### src/rtl/load_store_unit.sv
// load_store_unit
// Load/store unit between the execute stage and a word-organised data memory.
// Handles one byte/halfword/word request at a time, checks alignment and
// range, converts byte addresses to word indices, sign/zero-extends loads and
// does read-modify-write for sub-word stores (the memory has no byte enables).
//
// Optional feature: define LSU_SUBWORD_EN to enable byte/halfword accesses.
// Without it every non-word size faults and the lane merge path is removed.
//
// Ports:
//   clk_i, rst_ni            clock (rising edge), async active-low reset
//   req_valid_i/req_ready_o  request handshake (accept on valid & ready)
//   req_write_i              1 store, 0 load
//   req_size_i               00 byte, 01 half, 10 word, 11 illegal
//   req_signed_i             sign-extend sub-word loads
//   req_addr_i, req_wdata_i  byte address, store data
//   resp_valid_o/resp_ready_i response handshake, held until accepted
//   resp_rdata_o             extended load data, 0 for stores/faults
//   resp_fault_o             misaligned, out of range or illegal size
//   mem_addr_o, mem_wdata_o  word index and write word
//   mem_rdata_i              registered memory read data
//   mem_enable_o             read enable
//   mem_read_not_write_o     0 writes memory on that rising edge
module load_store_unit #(
    parameter int unsigned MEM_WORDS = 256
) (
    input  logic        clk_i,
    input  logic        rst_ni,
    input  logic        req_valid_i,
    output logic        req_ready_o,
    input  logic        req_write_i,
    input  logic [1:0]  req_size_i,
    input  logic        req_signed_i,
    input  logic [31:0] req_addr_i,
    input  logic [31:0] req_wdata_i,
    output logic        resp_valid_o,
    input  logic        resp_ready_i,
    output logic [31:0] resp_rdata_o,
    output logic        resp_fault_o,
    output logic [31:0] mem_addr_o,
    output logic [31:0] mem_wdata_o,
    input  logic [31:0] mem_rdata_i,
    output logic        mem_enable_o,
    output logic        mem_read_not_write_o
);

    // state | meaning
    // IDLE  | ready for a request
    // READ  | memory read cycle at the latched word index
    // DATA  | memory data valid: extend load or merge sub-word store
    // WRITE | memory write cycle (read_not_write low)
    // RESP  | response held until resp_ready_i
    typedef enum logic [2:0] {IDLE, READ, DATA, WRITE, RESP} state_e;

    localparam logic [31:0] ADDR_LIMIT = 32'(4 * MEM_WORDS);

    state_e      state_q, state_d;
    logic        accept;
    logic        fault_c;
    logic        size_bad;
    logic [31:0] mem_addr_q;
    logic [31:0] mem_wdata_q;
    logic [31:0] resp_rdata_q;
    logic        resp_fault_q;
    logic [31:0] load_data;

`ifdef LSU_SUBWORD_EN
    logic        write_q;
    logic [1:0]  size_q;
    logic        signed_q;
    logic [1:0]  lane_q;
    logic [7:0]  byte_sel;
    logic [15:0] half_sel;
    logic [31:0] merged;
`else
    logic        unused_req_signed;
    assign unused_req_signed = req_signed_i;
`endif

    assign accept = req_valid_i & (state_q == IDLE);

`ifdef LSU_SUBWORD_EN
    assign size_bad = (req_size_i == 2'b11)
                    | ((req_size_i == 2'b01) & req_addr_i[0])
                    | ((req_size_i == 2'b10) & (req_addr_i[1:0] != 2'b00));
`else
    assign size_bad = (req_size_i != 2'b10) | (req_addr_i[1:0] != 2'b00);
`endif
    assign fault_c = size_bad | (req_addr_i >= ADDR_LIMIT);

    always_ff @(posedge clk_i or negedge rst_ni) begin
        if (!rst_ni) state_q <= IDLE;
        else         state_q <= state_d;
    end

    always_comb begin
        state_d              = state_q;
        req_ready_o          = 1'b0;
        resp_valid_o         = 1'b0;
        mem_enable_o         = 1'b0;
        mem_read_not_write_o = 1'b1;
        case (state_q)
            IDLE: begin
                req_ready_o = 1'b1;
                if (req_valid_i) begin
                    if (fault_c)
                        state_d = RESP;
`ifdef LSU_SUBWORD_EN
                    else if (req_write_i && req_size_i == 2'b10)
`else
                    else if (req_write_i)
`endif
                        state_d = WRITE;
                    else
                        state_d = READ;
                end
            end
            READ: begin
                mem_enable_o = 1'b1;
                state_d      = DATA;
            end
            DATA: begin
`ifdef LSU_SUBWORD_EN
                state_d = write_q ? WRITE : RESP;
`else
                state_d = RESP;
`endif
            end
            WRITE: begin
                mem_read_not_write_o = 1'b0;
                state_d              = RESP;
            end
            RESP: begin
                resp_valid_o = 1'b1;
                if (resp_ready_i) state_d = IDLE;
            end
            default: state_d = IDLE;
        endcase
    end

`ifdef LSU_SUBWORD_EN
    always_comb begin
        byte_sel = mem_rdata_i[7:0];
        case (lane_q)
            2'd1:    byte_sel = mem_rdata_i[15:8];
            2'd2:    byte_sel = mem_rdata_i[23:16];
            2'd3:    byte_sel = mem_rdata_i[31:24];
            default: byte_sel = mem_rdata_i[7:0];
        endcase
        half_sel = lane_q[1] ? mem_rdata_i[31:16] : mem_rdata_i[15:0];
        case (size_q)
            2'b00:   load_data = signed_q ? {{24{byte_sel[7]}}, byte_sel}
                                          : {24'h0, byte_sel};
            2'b01:   load_data = signed_q ? {{16{half_sel[15]}}, half_sel}
                                          : {16'h0, half_sel};
            default: load_data = mem_rdata_i;
        endcase
    end

    // Store data sits in mem_wdata_q from accept until the merge replaces it.
    always_comb begin
        merged = mem_rdata_i;
        case (size_q)
            2'b00:   merged[{lane_q, 3'b000} +: 8]      = mem_wdata_q[7:0];
            2'b01:   merged[{lane_q[1], 4'b0000} +: 16] = mem_wdata_q[15:0];
            default: merged = mem_rdata_i;
        endcase
    end
`else
    assign load_data = mem_rdata_i;
`endif

    always_ff @(posedge clk_i or negedge rst_ni) begin
        if (!rst_ni) begin
            mem_addr_q   <= '0;
            mem_wdata_q  <= '0;
            resp_rdata_q <= '0;
            resp_fault_q <= 1'b0;
`ifdef LSU_SUBWORD_EN
            write_q      <= 1'b0;
            size_q       <= 2'b00;
            signed_q     <= 1'b0;
            lane_q       <= 2'b00;
`endif
        end else if (accept) begin
            mem_addr_q   <= {2'b00, req_addr_i[31:2]};
            mem_wdata_q  <= req_wdata_i;
            resp_rdata_q <= '0;
            resp_fault_q <= fault_c;
`ifdef LSU_SUBWORD_EN
            write_q      <= req_write_i;
            size_q       <= req_size_i;
            signed_q     <= req_signed_i;
            lane_q       <= req_addr_i[1:0];
`endif
        end else if (state_q == DATA) begin
`ifdef LSU_SUBWORD_EN
            if (write_q) mem_wdata_q  <= merged;
            else         resp_rdata_q <= load_data;
`else
            resp_rdata_q <= load_data;
`endif
        end
    end

    assign mem_addr_o   = mem_addr_q;
    assign mem_wdata_o  = mem_wdata_q;
    assign resp_rdata_o = resp_rdata_q;
    assign resp_fault_o = resp_fault_q;

endmodule

### config.mk
export PLATFORM = ihp-sg13g2
export DESIGN_NAME = load_store_unit
export DESIGN_NICKNAME = d
export VERILOG_FILES = /design/src/rtl/load_store_unit.sv
export SDC_FILE = /design/constraint.sdc
export NUM_CORES = 1
export LEC_CHECK = 0
export BUFFER_PORTS_ARGS = -buffer_cell sg13g2_buf_2
export CORE_UTILIZATION = 40
export CTS_BUF_LIST = sg13g2_buf_8
export DETAILED_ROUTE_END_ITERATION = 12
export PLACE_DENSITY = 0.75
export RECOVER_POWER = 100
export SYNTH_ARGS = -nofsm -noshare
export SYNTH_HDL_FRONTEND = slang
export SYNTH_SLANG_ARGS = --single-unit
### constraint.sdc
create_clock -name clk_i -period 1.1 [get_ports clk_i]
set_input_delay 0.165 -clock clk_i [delete_from_list [all_inputs] [get_ports clk_i]]
set_output_delay 0.165 -clock clk_i [all_outputs]
set_load 0.03 [all_outputs]
* After elaboration in Yosys (flattened, before gate mapping)
Cells that the tools add are included.
** Storage, ports and cells
- Flip-flop bits (word level) :: 98
- Input port bits :: 104
- Output and inout port bits :: 101
- Logic and storage cells :: 32
** Cells by class
- Magnitude comparators :: 1
- Eq/ne operators :: 7
- Multiplexer cells :: 11
- Bitwise gates (word level) :: 3
- Reductions and logical operators :: 5
** Operators by type and width (count)
- 2-to-1 mux 32 bit :: 2
- greater-or-equal comparator 32 x 11 -> 1 bit, second input constant :: 1
- one-hot mux 3 bit (4 select lines) :: 1
- 2-to-1 mux 3 bit :: 3
- equality test 3 x 2 -> 1 bit, second input constant :: 2
- != test 2 bit, second input constant :: 3
- 2-to-1 mux 1 bit :: 4
- nonzero test 2 bit :: 2
- equality test 3 x 1 -> 1 bit, second input constant :: 1
- equality test 3 bit, second input constant :: 1
- logical NOT 3 bit :: 1
- 2-to-1 mux 2 bit :: 1
- OR 1 bit :: 2
- AND reduction 2 bit :: 1
- OR reduction 2 bit :: 1
- bitwise AND 1 bit :: 1

* Longest topological paths before layout
Gate-level depths: netlist (run 1).
- Depth after elaboration :: 6
- Depth in mapped cells :: 6
- Depth with buffers taken out :: 4

* Worst setup path after synthesis (run 1)
No wires, ideal clock.
- Path type :: register to register
- Start point :: reg state_q[0]
- End point :: reg state_q[1]
- Setup time :: 122 ps
- Arrival :: 875 ps
- Required time :: 978 ps
- Path slack :: 103 ps
- Stages on the path, launching flop included :: 6
- Path buffers :: 1
- Period minus slack after synthesis :: 997 ps
- Cells stage by stage :: dfrbpq_1 nor3_2 nand2_2 buf_8 nor3_2 a21o_1
** Between the ends
- Cells in the longest elaborated chain, start to end :: 3
- Elaborated cells between the ends (all ways) :: 10
- Classes of those cells :: eq/ne: 6; mux: 1; reduce/logical: 3
** RTL lines
- from (decl) :: line 57 : state_e state_q, state_d;
- from (signal assigned) :: line 93 : else state_q <= state_d;
- equality test 3 x 2 -> 1 bit (tied with other cells) :: line 102 : case (state_q)
- OR reduction 2 bit (no line) / != test 2 bit (equally long branches)
- one-hot mux 3 bit (4 select lines) / AND reduction 2 bit (equally long branches)
Parallel ways exist; a longest one is shown, timed or not.
A chain may end at the register's enable or synchronous reset.

* Worst setup path in the final report (run 1)
- Start point :: reg state_q[2]
- End point :: reg mem_wdata_q[14], in the netlist mem_wdata_o[14]
** Between the ends
- Cells in the longest elaborated chain, start to end :: 2
** RTL lines
- logical NOT 3 bit :: line 80 : assign accept = req_valid_i & (state_q == IDLE);
- bitwise AND 1 bit :: line 80
- to (signal assigned) :: line 187 : mem_wdata_q <= req_wdata_i;
- to (decl) :: line 62 : logic [31:0] mem_wdata_q;
Every way passes these cells.

==> results.md, run 1 <==
Run status:
- The run finished, with violations left.
- The final reports fail on max-fanout violations.

Floorplanning:
- The initialized floorplan defines 34 standard-cell rows.
- For this configuration, the core starts out at a cell density of 0.413.
- The tap cell count is 0.
- The placeable core region is between 15000 and 20000 um2.
- The die is 167 um wide.
- The floorplan step defined a die boundary enclosing about 28000 um2.
- The total I/O pin count is 205.
- The height of the die is approximately 170 um.

Synthesis:
- The unique cell type count in the Yosys netlist is 23.
- In the post-synthesis netlist, the cell with the most instances is sg13g2_dfrbpq_1.
- By area the synthesized netlist is led by sg13g2_dfrbpq_1 68%, sg13g2_mux2_1 16%, sg13g2_a22oi_1 5.0%, sg13g2_inv_1 2.7%, sg13g2_buf_8 2.4%.
- For this run, the leading register cell type out of synthesis is sg13g2_dfrbpq_1.
- The post-synthesis sequential area ratio is 0.685.
- The netlist area before placement is 7010 um2.
- The synthesized design spends more area on one cell type than any other, namely sg13g2_dfrbpq_1.
- The average instance in the mapped netlist occupies 26.0 um2.
- Of the post-synthesis cell area, the dominant cell type holds 0.685.
- The count of synthesis-stage warnings from yosys is 1.
- Synthesis handed over a netlist of 270 instances.
- The commonest cells after synthesis are 98 x sg13g2_dfrbpq_1, 61 x sg13g2_mux2_1, 35 x sg13g2_inv_1, 32 x sg13g2_a22oi_1.
- The synthesized design contains 98 register bits.

Clocking:
- The cell sitting at the root of the clock tree is a sg13g2_buf_8.
- The CTS tree is built.
- Clock-pin slew was measured on the worst setup and hold paths at 30 ps.
- The clock latency on the worst-skew pair is approximately 230 ps.
- The H-tree depth reported by CTS is 4.
- Counting the buffers created by CTS gives 17.
- The deepest clock path buffer count is 2.
- The number of hold-repair buffers added at the cts stage is 0.
- The clock sink count is 98.

Final layout:
- The post-synthesis to final-layout area growth is 32.2%.
- The number of nets in the final layout is 620.
- Of the cells placed in the final design, the portion with a size suffix greater than 1 is 0.275.
- The post-route non-filler standard cell count is 528.
- The number of antenna diodes in the final layout is 0.

Placed design:
- The total instance count after detailed placement is between 400 and 500.
- The half-perimeter wire length after detailed placement is about 13 mm.
- The count of buffers added on input and output ports is roughly 200.
- The routability-driven placement congestion ratio is just under 0.6.
- At the placement stage, the worst setup path has a slack of about 14 ps.

GRT:
- Entering global routing, the biggest net connects 17 pins.
- After global routing the overflow that remains totals 0.
- The global routing Metal2 resource utilization is 0.181.
- The global routing stage identified its most utilized layer as Metal2.
- For this run, global-route usage on Metal3 was measured as 0.125.
- The number of global-route vias before repair is between 3000 and 4000.
- The initial antenna violation count came to 0.
- Across every metal layer, demand over resource in global routing totals 0.0755.
- The first-pass GRT wire length is 23.1 mm.
- The global routing usage on Metal4 is 0.00163.

Timing:
- The final-report max-slew violation count is 0.
- Dividing the final minimum period by the clock period gives 0.914.
- The setup violation total in the final timing report is 0.
- The final sum of negative setup slack is 0 ps.
- The hold violation total from the final report is 0.
- The number of max-fanout violations in the final report was 1.
- On the final layout, the worst clock skew is ~3.9 ps.
- The remaining max-slew budget at the tightest pin is 0.911.
- The slew at the pin closest to its max-slew limit is 224 ps.
- The final critical delay including setup and external delays is 1010 ps.
- After layout, the worst setup slack is 94.6 ps.
- Setup repair after global routing left no endpoint under its margin.
- The maximum clock frequency is 995 MHz.

Power:
- Power spread over the standard cell area amounts to 979 nW/um2.
- IR analysis of the VDD net gives a maximum drop of 0.00849 V.
- Of the total power, registers draw 0.615.
- Of the total power, the share spent switching nets is 0.210.
- The part of the total power dissipated in the clock network is 0.225.
- The internal power of the cells totals 7.17 mW.
- The relative contribution of combinational cells to total power is 0.160.
- The leakage power is 536 nW.
- The switching power total is 1.91 mW.

Route:
- The first TritonRoute pass finished after 4 iterations.
- Wires add up to 15.5 mm.
- Across all layers, the routed design uses between 2000 and 3000 vias.
- In the detailed route, the total length drawn on Metal4 is roughly 120 um.
- Dividing the detail-routed via count by the number of cells gives 5.29.
- The post-route Metal2 wirelength is roughly 8.2 mm.
- The detailed-route DRC error count is 0.
- The number of nets with antenna violations after detailed routing is 0.
- The detailed router finished its first iteration with 94 violations.
- The total Metal3 wirelength after detailed routing is 7.19 mm.
- The routed length per placed instance is 29.4 um.

Worst setup path:
- For the worst setup path, the data required time is 1210 ps.
- Traced cell by cell, the critical path runs through nor3_2 > nand2_2 > buf_4 > buf_1 > mux2_1.
- The peak per-stage delay on the critical path is 210 ps.
- Among cell families on the critical path, the largest total delay comes from buffers and inverters.
- The sum of buffers and inverters on the critical path is 2.
- Along the worst path, the maximum fanout reaches 8.
- The critical path launch point type is a register.
- The kind of critical path is register to register.
- The highest-delay cell along the critical path is sg13g2_dfrbpq_1.
- At the worst endpoint, the arrival time is about 1100 ps.
- STA classifies the critical path endpoint as a register.

Worst hold path:
- The tightest min-delay check is of the primary input to register type.

Run:
- Max-cap violations in this run came to 0.
## through the flow
stage	util	cell area (um2)	power, mW	hold slack, ps
finish	0.547	9270	9.08	115
global route	0.547	9270	9.41	89.5
CTS	0.558	9460	9.27	104
detailed placement	0.530	8980	7.22	286
global placement	0.529	8980	7.19	282
floorplan	-	7020	6.53	262
## cells by family after synthesis
logic type	Yosys count	share of synthesized area
mux	62	0.161
compound gates	37	0.0565
other cells	1	0.00104
simple gates	20	0.0342
buf+inv	52	0.0629
flops	98	0.685
## per-layer routing
layer   vias to the layer above  part of all wire
Metal4                        0            0.0074
Metal1                     1515                 -
Metal3                       18              0.46
Metal2                     1261              0.53
Metal5                        -                 0
## final cells by class
type                       instances  area, um2
fill                             951       7690
sequential                        98       4800
timing repair buffer             243       2020
multi-input combinational        119       1770
clock buffer                      17        401
inverter                          35        191
clock inverter                    14       76.2
tie                                2       14.5
## cell usage in the layout, fill, tap and decap left out, drive strengths merged, types with 2 or more instances in the layout
| cell type | n |
|---|---|
| buf | 260 |
| dfrbpq | 98 |
| mux2 | 62 |
| inv | 49 |
| a22oi | 32 |
| nor4 | 7 |
| nor3 | 4 |
| nand3 | 2 |
| o21ai | 2 |
| a21oi | 2 |
| tielo | 2 |
| nand2 | 2 |
| nor2 | 2 |
## registers in the layout, indices dropped and copies added, names as in the netlist
| signal | cells |
|---|---|
| resp_rdata_o | 32 |
| resp_fault_o | 1 |
| mem_addr_o | 30 |
| mem_wdata_o | 32 |
| state_q | 3 |
## worst min-delay path, cell delays in order
cell            delay [ps]
sg13g2_buf_2            60
sg13g2_a22oi_1          60
sg13g2_inv_1            30
## timing repair
action,CTS,global route
setup buffers,0,2
setup endpoints to repair,0,42
gates resized for setup,0,6
## worst paths after layout
check                           slack [ps]       startpoint               end  cells past startpoint
worst max-delay path                    90       state_q[2]   mem_wdata_o[14]                      5
worst min-delay path                   110  mem_rdata_i[25]  resp_rdata_o[25]                      3
worst max register to register          90       state_q[2]   mem_wdata_o[14]                      5
worst min register to register         290     resp_fault_o      resp_fault_o                      2
max in group asynchronous              310           rst_ni  resp_rdata_o[15]                      4
min in group asynchronous              250           rst_ni     mem_addr_o[6]                      1
## power groups by stage
stage | Combinational, mW | Sequential, mW | Clock [mW]
2_1_floorplan | 0.467 | 6.07 | 0
3_3_place_gp | 1.57 | 5.62 | 0
3_5_place_dp | 1.60 | 5.63 | 0
4_1_cts | 1.59 | 5.59 | 2.09
5_1_grt | 1.56 | 5.62 | 2.23
6_report | 1.46 | 5.58 | 2.04
Note: power is estimated with default switching activity, not from simulation.
==> inputs of run 2 (changes only) <==
--- a/config.mk
+++ b/config.mk
@@ -6,6 +6,7 @@
 export NUM_CORES = 1
 export LEC_CHECK = 0
 export BUFFER_PORTS_ARGS = -buffer_cell sg13g2_buf_2
+export CORE_MARGIN = 20
 export CORE_UTILIZATION = 40
 export CTS_BUF_LIST = sg13g2_buf_8
 export DETAILED_ROUTE_END_ITERATION = 12
==> results.md, run 2 (synthesized netlist as in run 1, its figures left out) <==
Run status:
- The flow ran to the end, but the final reports show violations.
- The checks that failed: max-fanout violations.

Final layout:
- In the layout the commonest cells are 125 x sg13g2_buf_1, 111 x sg13g2_buf_2, 98 x sg13g2_dfrbpq_1.
- From synthesis to final layout, the design area changed by 32.5%.
- The library cell used most frequently in the layout, excluding fill and tap cells, is sg13g2_buf_1.
- The number of nets in the final layout is 621.
- The finished layout holds about 530 standard cells, fillers aside.
- Of the cells placed in the final design, the portion with a size suffix greater than 1 is 0.272.
- The number of diodes added for antenna fixing is 0.
- After filler insertion, the fill cell instance count of the layout stands at between 900 and 1000.

Power:
- The highest ir drop seen on vdd is 0.0149 V.
- For this design the ratio of total power to cell area is 982 nW/um2.
- The final total power is between 9 and 10 mW.
- The leakage power is approximately 540 nW.

GRT:
- The maximum number of pins on one net before global-route repair is 17.
- The number of global-route vias before repair is 3221.
- The initial antenna violation count is 0.
- The global routing usage summed across all routing layers is 0.0736.
- The first global-routing pass estimated approximately 24 mm of wire.
- The total grt overflow is 0.

Route:
- The routed design has approximately 16 mm of wire.
- The violation count after the first detailed-routing iteration is 67.
- The detailed router put a total of 8.75 mm of wire on Metal2.
- The count of nets left with antenna violations once routing finished came out at 0.
- In the routed layout, each cell is associated on average with a via count of 5.36.
- Wire segments on Metal3 add up to between 7 and 8 mm in the final route.
- Dividing the detail-routed wire length by the instance count gives around 31 um.
- Detailed routing inserted a total of 2837 vias.
- The first detailed-routing pass took 4 iterations.
- After detailed routing, the Metal4 layer carries around 44 um of wire.
- In the routed design, unresolved DRC markers number 0.

Clocking:
- The clock net in this run drives a total of 98 sinks.
- The deepest clock path buffer count is 2.
- The H-tree depth reported by CTS is 4.
- The CTS tree is built.
- For the worst-skew pair, the clock arrives at the later sink with an insertion delay of 230 ps.
- The cell sitting at the root of the clock tree is a sg13g2_buf_8.
- The clock edge transition at the registers on the reported setup and hold paths is 30 ps.
- Clock tree synthesis inserted a total of 17 buffers.

Worst setup path:
- Data arrives at the worst endpoint at 1120 ps.
- The worst setup path is of the register to register kind.
- The depth of the most critical reg-to-reg path is 5.
- The worst register-to-register path has a setup slack of between 90 and 100 ps.
- STA classifies the critical path startpoint as a register.
- STA puts the critical path data required time at around 1200 ps.
- The worst setup path is captured at a register.
- The maximum fanout count along the critical path is 8.

Timing:
- The hold violation total from the final report is 0.
- Measured against its own limit, the worst slew margin works out to 0.908.
- The setup violation total in the final timing report is 0.
- The worst setup skew after layout is 5.06 ps.
- The slew at the pin closest to its max-slew limit is 231 ps.
- Derived from the worst setup path, the maximum achievable clock frequency is 992 MHz.
- The part of the cycle the worst path needs is 0.917.
- The worst setup slack after layout is 91.5 ps.
- The final-report max-slew violation count is 0.
- The number of max-fanout violations in the final report came to 1.
- The smallest hold slack is 114 ps.
- The worst path in the final design needs a cycle of 1010 ps, including I/O delays and setup.
- The final sum of negative setup slack is 0 ps.
- Setup repair after global routing left no endpoint under its margin.

Floorplanning:
- The tap cell count is 0.
- The die area is 29700 um2.
- The die is 172 um wide.
- The initial utilization of the core area, before any placement, comes to 0.413.
- The placeable core region is 17000 um2.
- The total number of placement rows is 34.
- In this run the vertical extent of the chip is approximately 170 um.
- For this design the top-level I/O count stands at 205.

Worst hold path:
- The worst hold-check path type is primary input to register.
- The worst hold path passes through 3 cells.

Placed design:
- The routability-driven placement congestion ratio is approximately 0.59.
- The count of buffers added on input and output ports is 201.
- The total instance count after detailed placement is 496.
- The minimum setup slack after placement is 26.6 ps.
- Summed over all nets, the half-perimeter wirelength after detailed placement is approximately 14 mm.

Run:
- Max-cap violations in this run came to 0.
-- run 2: cell count changes in the layout (fill, tap and decap cells not counted) --
cell           delta
sg13g2_nor2_1     +1
sg13g2_buf_2      -3
sg13g2_nor2_2     -1
sg13g2_buf_4      +3
sg13g2_buf_1      +1
-- run 2: path summary, 6_finish.rpt --
check                              endpoint             from
min in group asynchronous    mem_addr_o[26]           rst_ni
max in group asynchronous  resp_rdata_o[28]           rst_ni
max                          mem_wdata_o[3]       state_q[0]
min                        resp_rdata_o[23]  mem_rdata_i[23]
max reg2reg                  mem_wdata_o[3]       state_q[0]
min reg2reg                    resp_fault_o     resp_fault_o
-- run 2: stage by stage --
| step | utilization | cell area, um2 |
|---|---|---|
| 2_1_floorplan | - | 7020 |
| 3_3_place_gp | 0.529 | 8980 |
| 3_5_place_dp | 0.529 | 8980 |
| 4_1_cts | 0.557 | 9450 |
| 5_1_grt | 0.548 | 9290 |
| 6_report | 0.548 | 9290 |
-- run 2: cell type report --
| class | count | area, um2 | area share |
|---|---|---|---|
| inverter | 35 | 191 | 0.0205 |
| sequential | 98 | 4800 | 0.517 |
| tie | 2 | 14.5 | 0.00156 |
| multi-input combinational | 119 | 1770 | 0.191 |
| clock inverter | 14 | 76.2 | 0.00820 |
| clock buffer | 17 | 401 | 0.0431 |
| timing repair buffer | 244 | 2040 | 0.219 |
-- run 2: power by group --
group	internal (mW)	switching (mW)
logic	0.599	0.884
registers	5.42	0.164
clock network	1.16	0.891
-- run 2: critical path, stage by stage (launching register included) --
cell             delay (ps)
sg13g2_dfrbpq_1         230
sg13g2_nor3_2           150
sg13g2_nand2_2          100
sg13g2_buf_4            120
sg13g2_buf_2            140
sg13g2_mux2_1           160
-- run 2: metal layers --
metal | global-route usage | part of all wire
Metal5 | 0 | 0
Metal4 | 0 | 0.0027
Metal3 | 0.123 | 0.46
Metal2 | 0.176 | 0.54
-- run 2: what timing repair did --
item | in CTS | in global routing
setup endpoints to repair | 0 | 33
setup buffers | 0 | 2
hold buffers | 0 | 0
resized for setup | 0 | 6
==> inputs of run 3 (changes only) <==
--- a/config.mk
+++ b/config.mk
@@ -11,7 +11,6 @@
 export CTS_BUF_LIST = sg13g2_buf_8
 export DETAILED_ROUTE_END_ITERATION = 12
 export PLACE_DENSITY = 0.75
-export RECOVER_POWER = 100
 export SYNTH_ARGS = -nofsm -noshare
 export SYNTH_HDL_FRONTEND = slang
 export SYNTH_SLANG_ARGS = --single-unit
==> results.md, run 3 (synthesized netlist as in run 1, its figures left out) <==
Run status:
- The flow ran to the end, but the final reports show violations.
- The checks that failed: max-fanout violations.

Worst setup path:
- The worst setup path is captured at a register.
- In this run the critical register-to-register path is launched from state_q[0].
- The minimum setup slack among reg-to-reg paths is 90 ps.
- At the worst endpoint, the required time is 1210 ps.
- The critical path startpoint is state_q[0].
- The critical path goes through nor3_2 > nand2_2 > buf_4 > buf_2 > mux2_1.
- The data arrival at the endpoint of the critical path is 1120 ps.
- The critical path launch point type is a register.
- The critical path's top delay family is buffers and inverters.
- The kind of critical path is register to register.
- The sum of buffers and inverters on the critical path is 2.
- The highest-delay cell along the critical path is sg13g2_dfrbpq_1.
- For this run, the slowest stage of the critical path takes 230 ps.
- The maximum fanout count along the critical path is 8.

Route:
- The first detailed-routing pass took 4 iterations.
- After detailed routing, the Metal3 layer carries 7.46 mm of wire.
- The routed length per placed instance is 30.9 um.
- The final layout contains routed wiring with a total length of 16.3 mm.
- Once detail routing completed, the nets flagged for antenna violations numbered 0.
- The detailed-route DRC error count is 0.
- The violation count after the first detailed-routing iteration is between 70 and 80.
- The detailed router put a total of roughly 9 mm of wire on Metal2.
- The total number of vias is about 2800.
- Dividing the detail-routed via count by the number of cells gives 5.38.
- In the detailed route, the total length drawn on Metal4 is 59 um.

GRT:
- The first global-routing pass estimated roughly 24 mm of wire.
- The total overflow left after global routing is 0.
- The number of global-route vias before repair was 3221.
- For this run, the total global-route usage over all layers was measured as 0.0736.
- The initial antenna violation count was 0.
- The maximum number of pins on one net before global-route repair is 17.

Placed design:
- The total of buffers placed on input and output ports is between 200 and 250.
- Prior to clock tree synthesis, the placed netlist has a worst setup slack of 26.6 ps.
- The routability-driven placement congestion ratio is 0.587.
- Detailed placement ended at an HPWL of 13.7 mm.

Floorplanning:
- For this configuration, the core starts out at a cell density of 0.413.
- The design received a total of 0 well taps at floorplan.
- a little over 200 I/O pins were placed.
- The die covers 29700 um2.
- Measured along the y axis, the die boundary spans 172 um.
- The total number of placement rows is 34.
- The floorplan step set the die width to around 170 um.
- The core region is 17000 um2.

Final layout:
- In the final layout, the share of cells above drive strength 1 is 0.465.
- The post-synthesis to final-layout area growth is 35.6%.
- The net count of the finished layout is 621.
- Leaving out fill and tap cells, the most frequent cell in the layout is sg13g2_buf_2.
- The repair_antennas step left the layout with diodes totalling 0.
- The top cell types in the final layout, fill and taps aside, are 211 x sg13g2_buf_2, 98 x sg13g2_dfrbpq_1, 61 x sg13g2_mux2_1.

Timing:
- The final critical delay including setup and external delays is 1010 ps.
- Dividing the final minimum period by the clock period gives 0.919.
- Summed over all failing endpoints, the final setup total negative slack is 0 ps.
- The number of max-fanout violations in the final report is 1.
- The final-report max-slew violation count was 0.
- Setup repair after global routing left no endpoint under its margin.
- After layout, the worst setup slack is roughly 90 ps.
- The slew at the pin closest to its max-slew limit is 234 ps.
- In this run the tightest slew margin relative to its limit is 0.907.
- The hold violation total from the final report was 0.
- Between clock sinks in the finished design, the worst skew comes to 5.12 ps.
- The maximum clock frequency is 989 MHz.
- The setup violation total in the final timing report is 0.
- The smallest hold slack is 114 ps.

Clocking:
- TritonCTS built the clock tree.
- The H-tree was split into 4 levels.
- The deepest clock path buffer count is 2.
- The number of hold-repair buffers added at the cts stage is 0.
- The clock sink count is 98.
- Clock tree synthesis selected as its root buffer the cell sg13g2_buf_8.
- In this run, CTS created clock tree buffers numbering 17.
- The clock latency on the worst-skew pair is 230 ps.
- After clock tree synthesis, the clock-pin slew on the worst setup and hold paths is approximately 30 ps.

Power:
- For this design the ratio of total power to cell area is just under 1000 nW/um2.
- The relative contribution of combinational cells to total power is 0.173.
- The internal power of the cells is 7.29 mW.
- The switching power total is a little under 2 mW.
- The relative contribution of sequential cells to total power is 0.605.
- Of the total power, the share spent switching nets is 0.211.
- The part of the total power dissipated in the clock network is 0.222.
- The leakage power is 538 nW.
- The worst-case IR drop observed on VDD is 0.0171 V.

Worst hold path:
- The tightest min-delay check is of the primary input to register type.
- The worst hold path begins at mem_rdata_i[23].

Run:
- The tool flagged a number of max-cap violations equal to 0.
run 3: cell types whose count changed in the layout (fill, tap and decap cells not counted):
cell,change
sg13g2_buf_1,-102
sg13g2_buf_2,+100
sg13g2_buf_8,+2
run 3: stage by stage:
stage               std cells  cell area, um2  power [mW]  utilization
floorplan                 271            7020        6.53            -
global placement          496            8980        7.20        0.529
detailed placement        496            8980        7.24        0.529
CTS                       527            9450        9.29        0.557
global route              529            9510        9.53        0.560
finish                    529            9510        9.24        0.560
run 3: routing by layer:
layer   track usage  part of all wire
Metal2        0.176              0.54
Metal3        0.123              0.46
Metal4            0            0.0036
Metal5            0                 0
run 3: worst paths after layout:
kind / to / depth (start not counted)
max: mem_wdata_o[3] / 5
min: resp_rdata_o[23] / 3
max reg2reg: mem_wdata_o[3] / 5
min reg2reg: resp_fault_o / 2
max in group asynchronous: mem_wdata_o[1] / 3
min in group asynchronous: mem_addr_o[26] / 2
run 3: final cells by class:
class	count	area [um2]
sequential	98	4800
fill	886	7460
inverter	35	191
multi-input combinational	119	1770
clock inverter	14	76.2
tie	2	14.5
timing repair buffer	244	2250
clock buffer	17	401
run 3: power groups by stage:
stage | Combinational, mW | Sequential (mW) | Clock [mW]
detailed placement | 1.60 | 5.64 | 0
global placement | 1.58 | 5.62 | 0
finish | 1.60 | 5.59 | 2.05
global route | 1.70 | 5.63 | 2.21
floorplan | 0.467 | 6.07 | 0
CTS | 1.60 | 5.60 | 2.09
run 3: worst reg2reg max path, stage by stage (launching register included):
cell             delay (ps)
sg13g2_dfrbpq_1         230
sg13g2_nor3_2           150
sg13g2_nand2_2          100
sg13g2_buf_4            120
sg13g2_buf_2            140
sg13g2_mux2_1           160
run 3: timing repair:
item	4_1_cts	5_1_grt
setup endpoints to repair	0	33
setup buffers	0	2
gates resized for setup	0	6
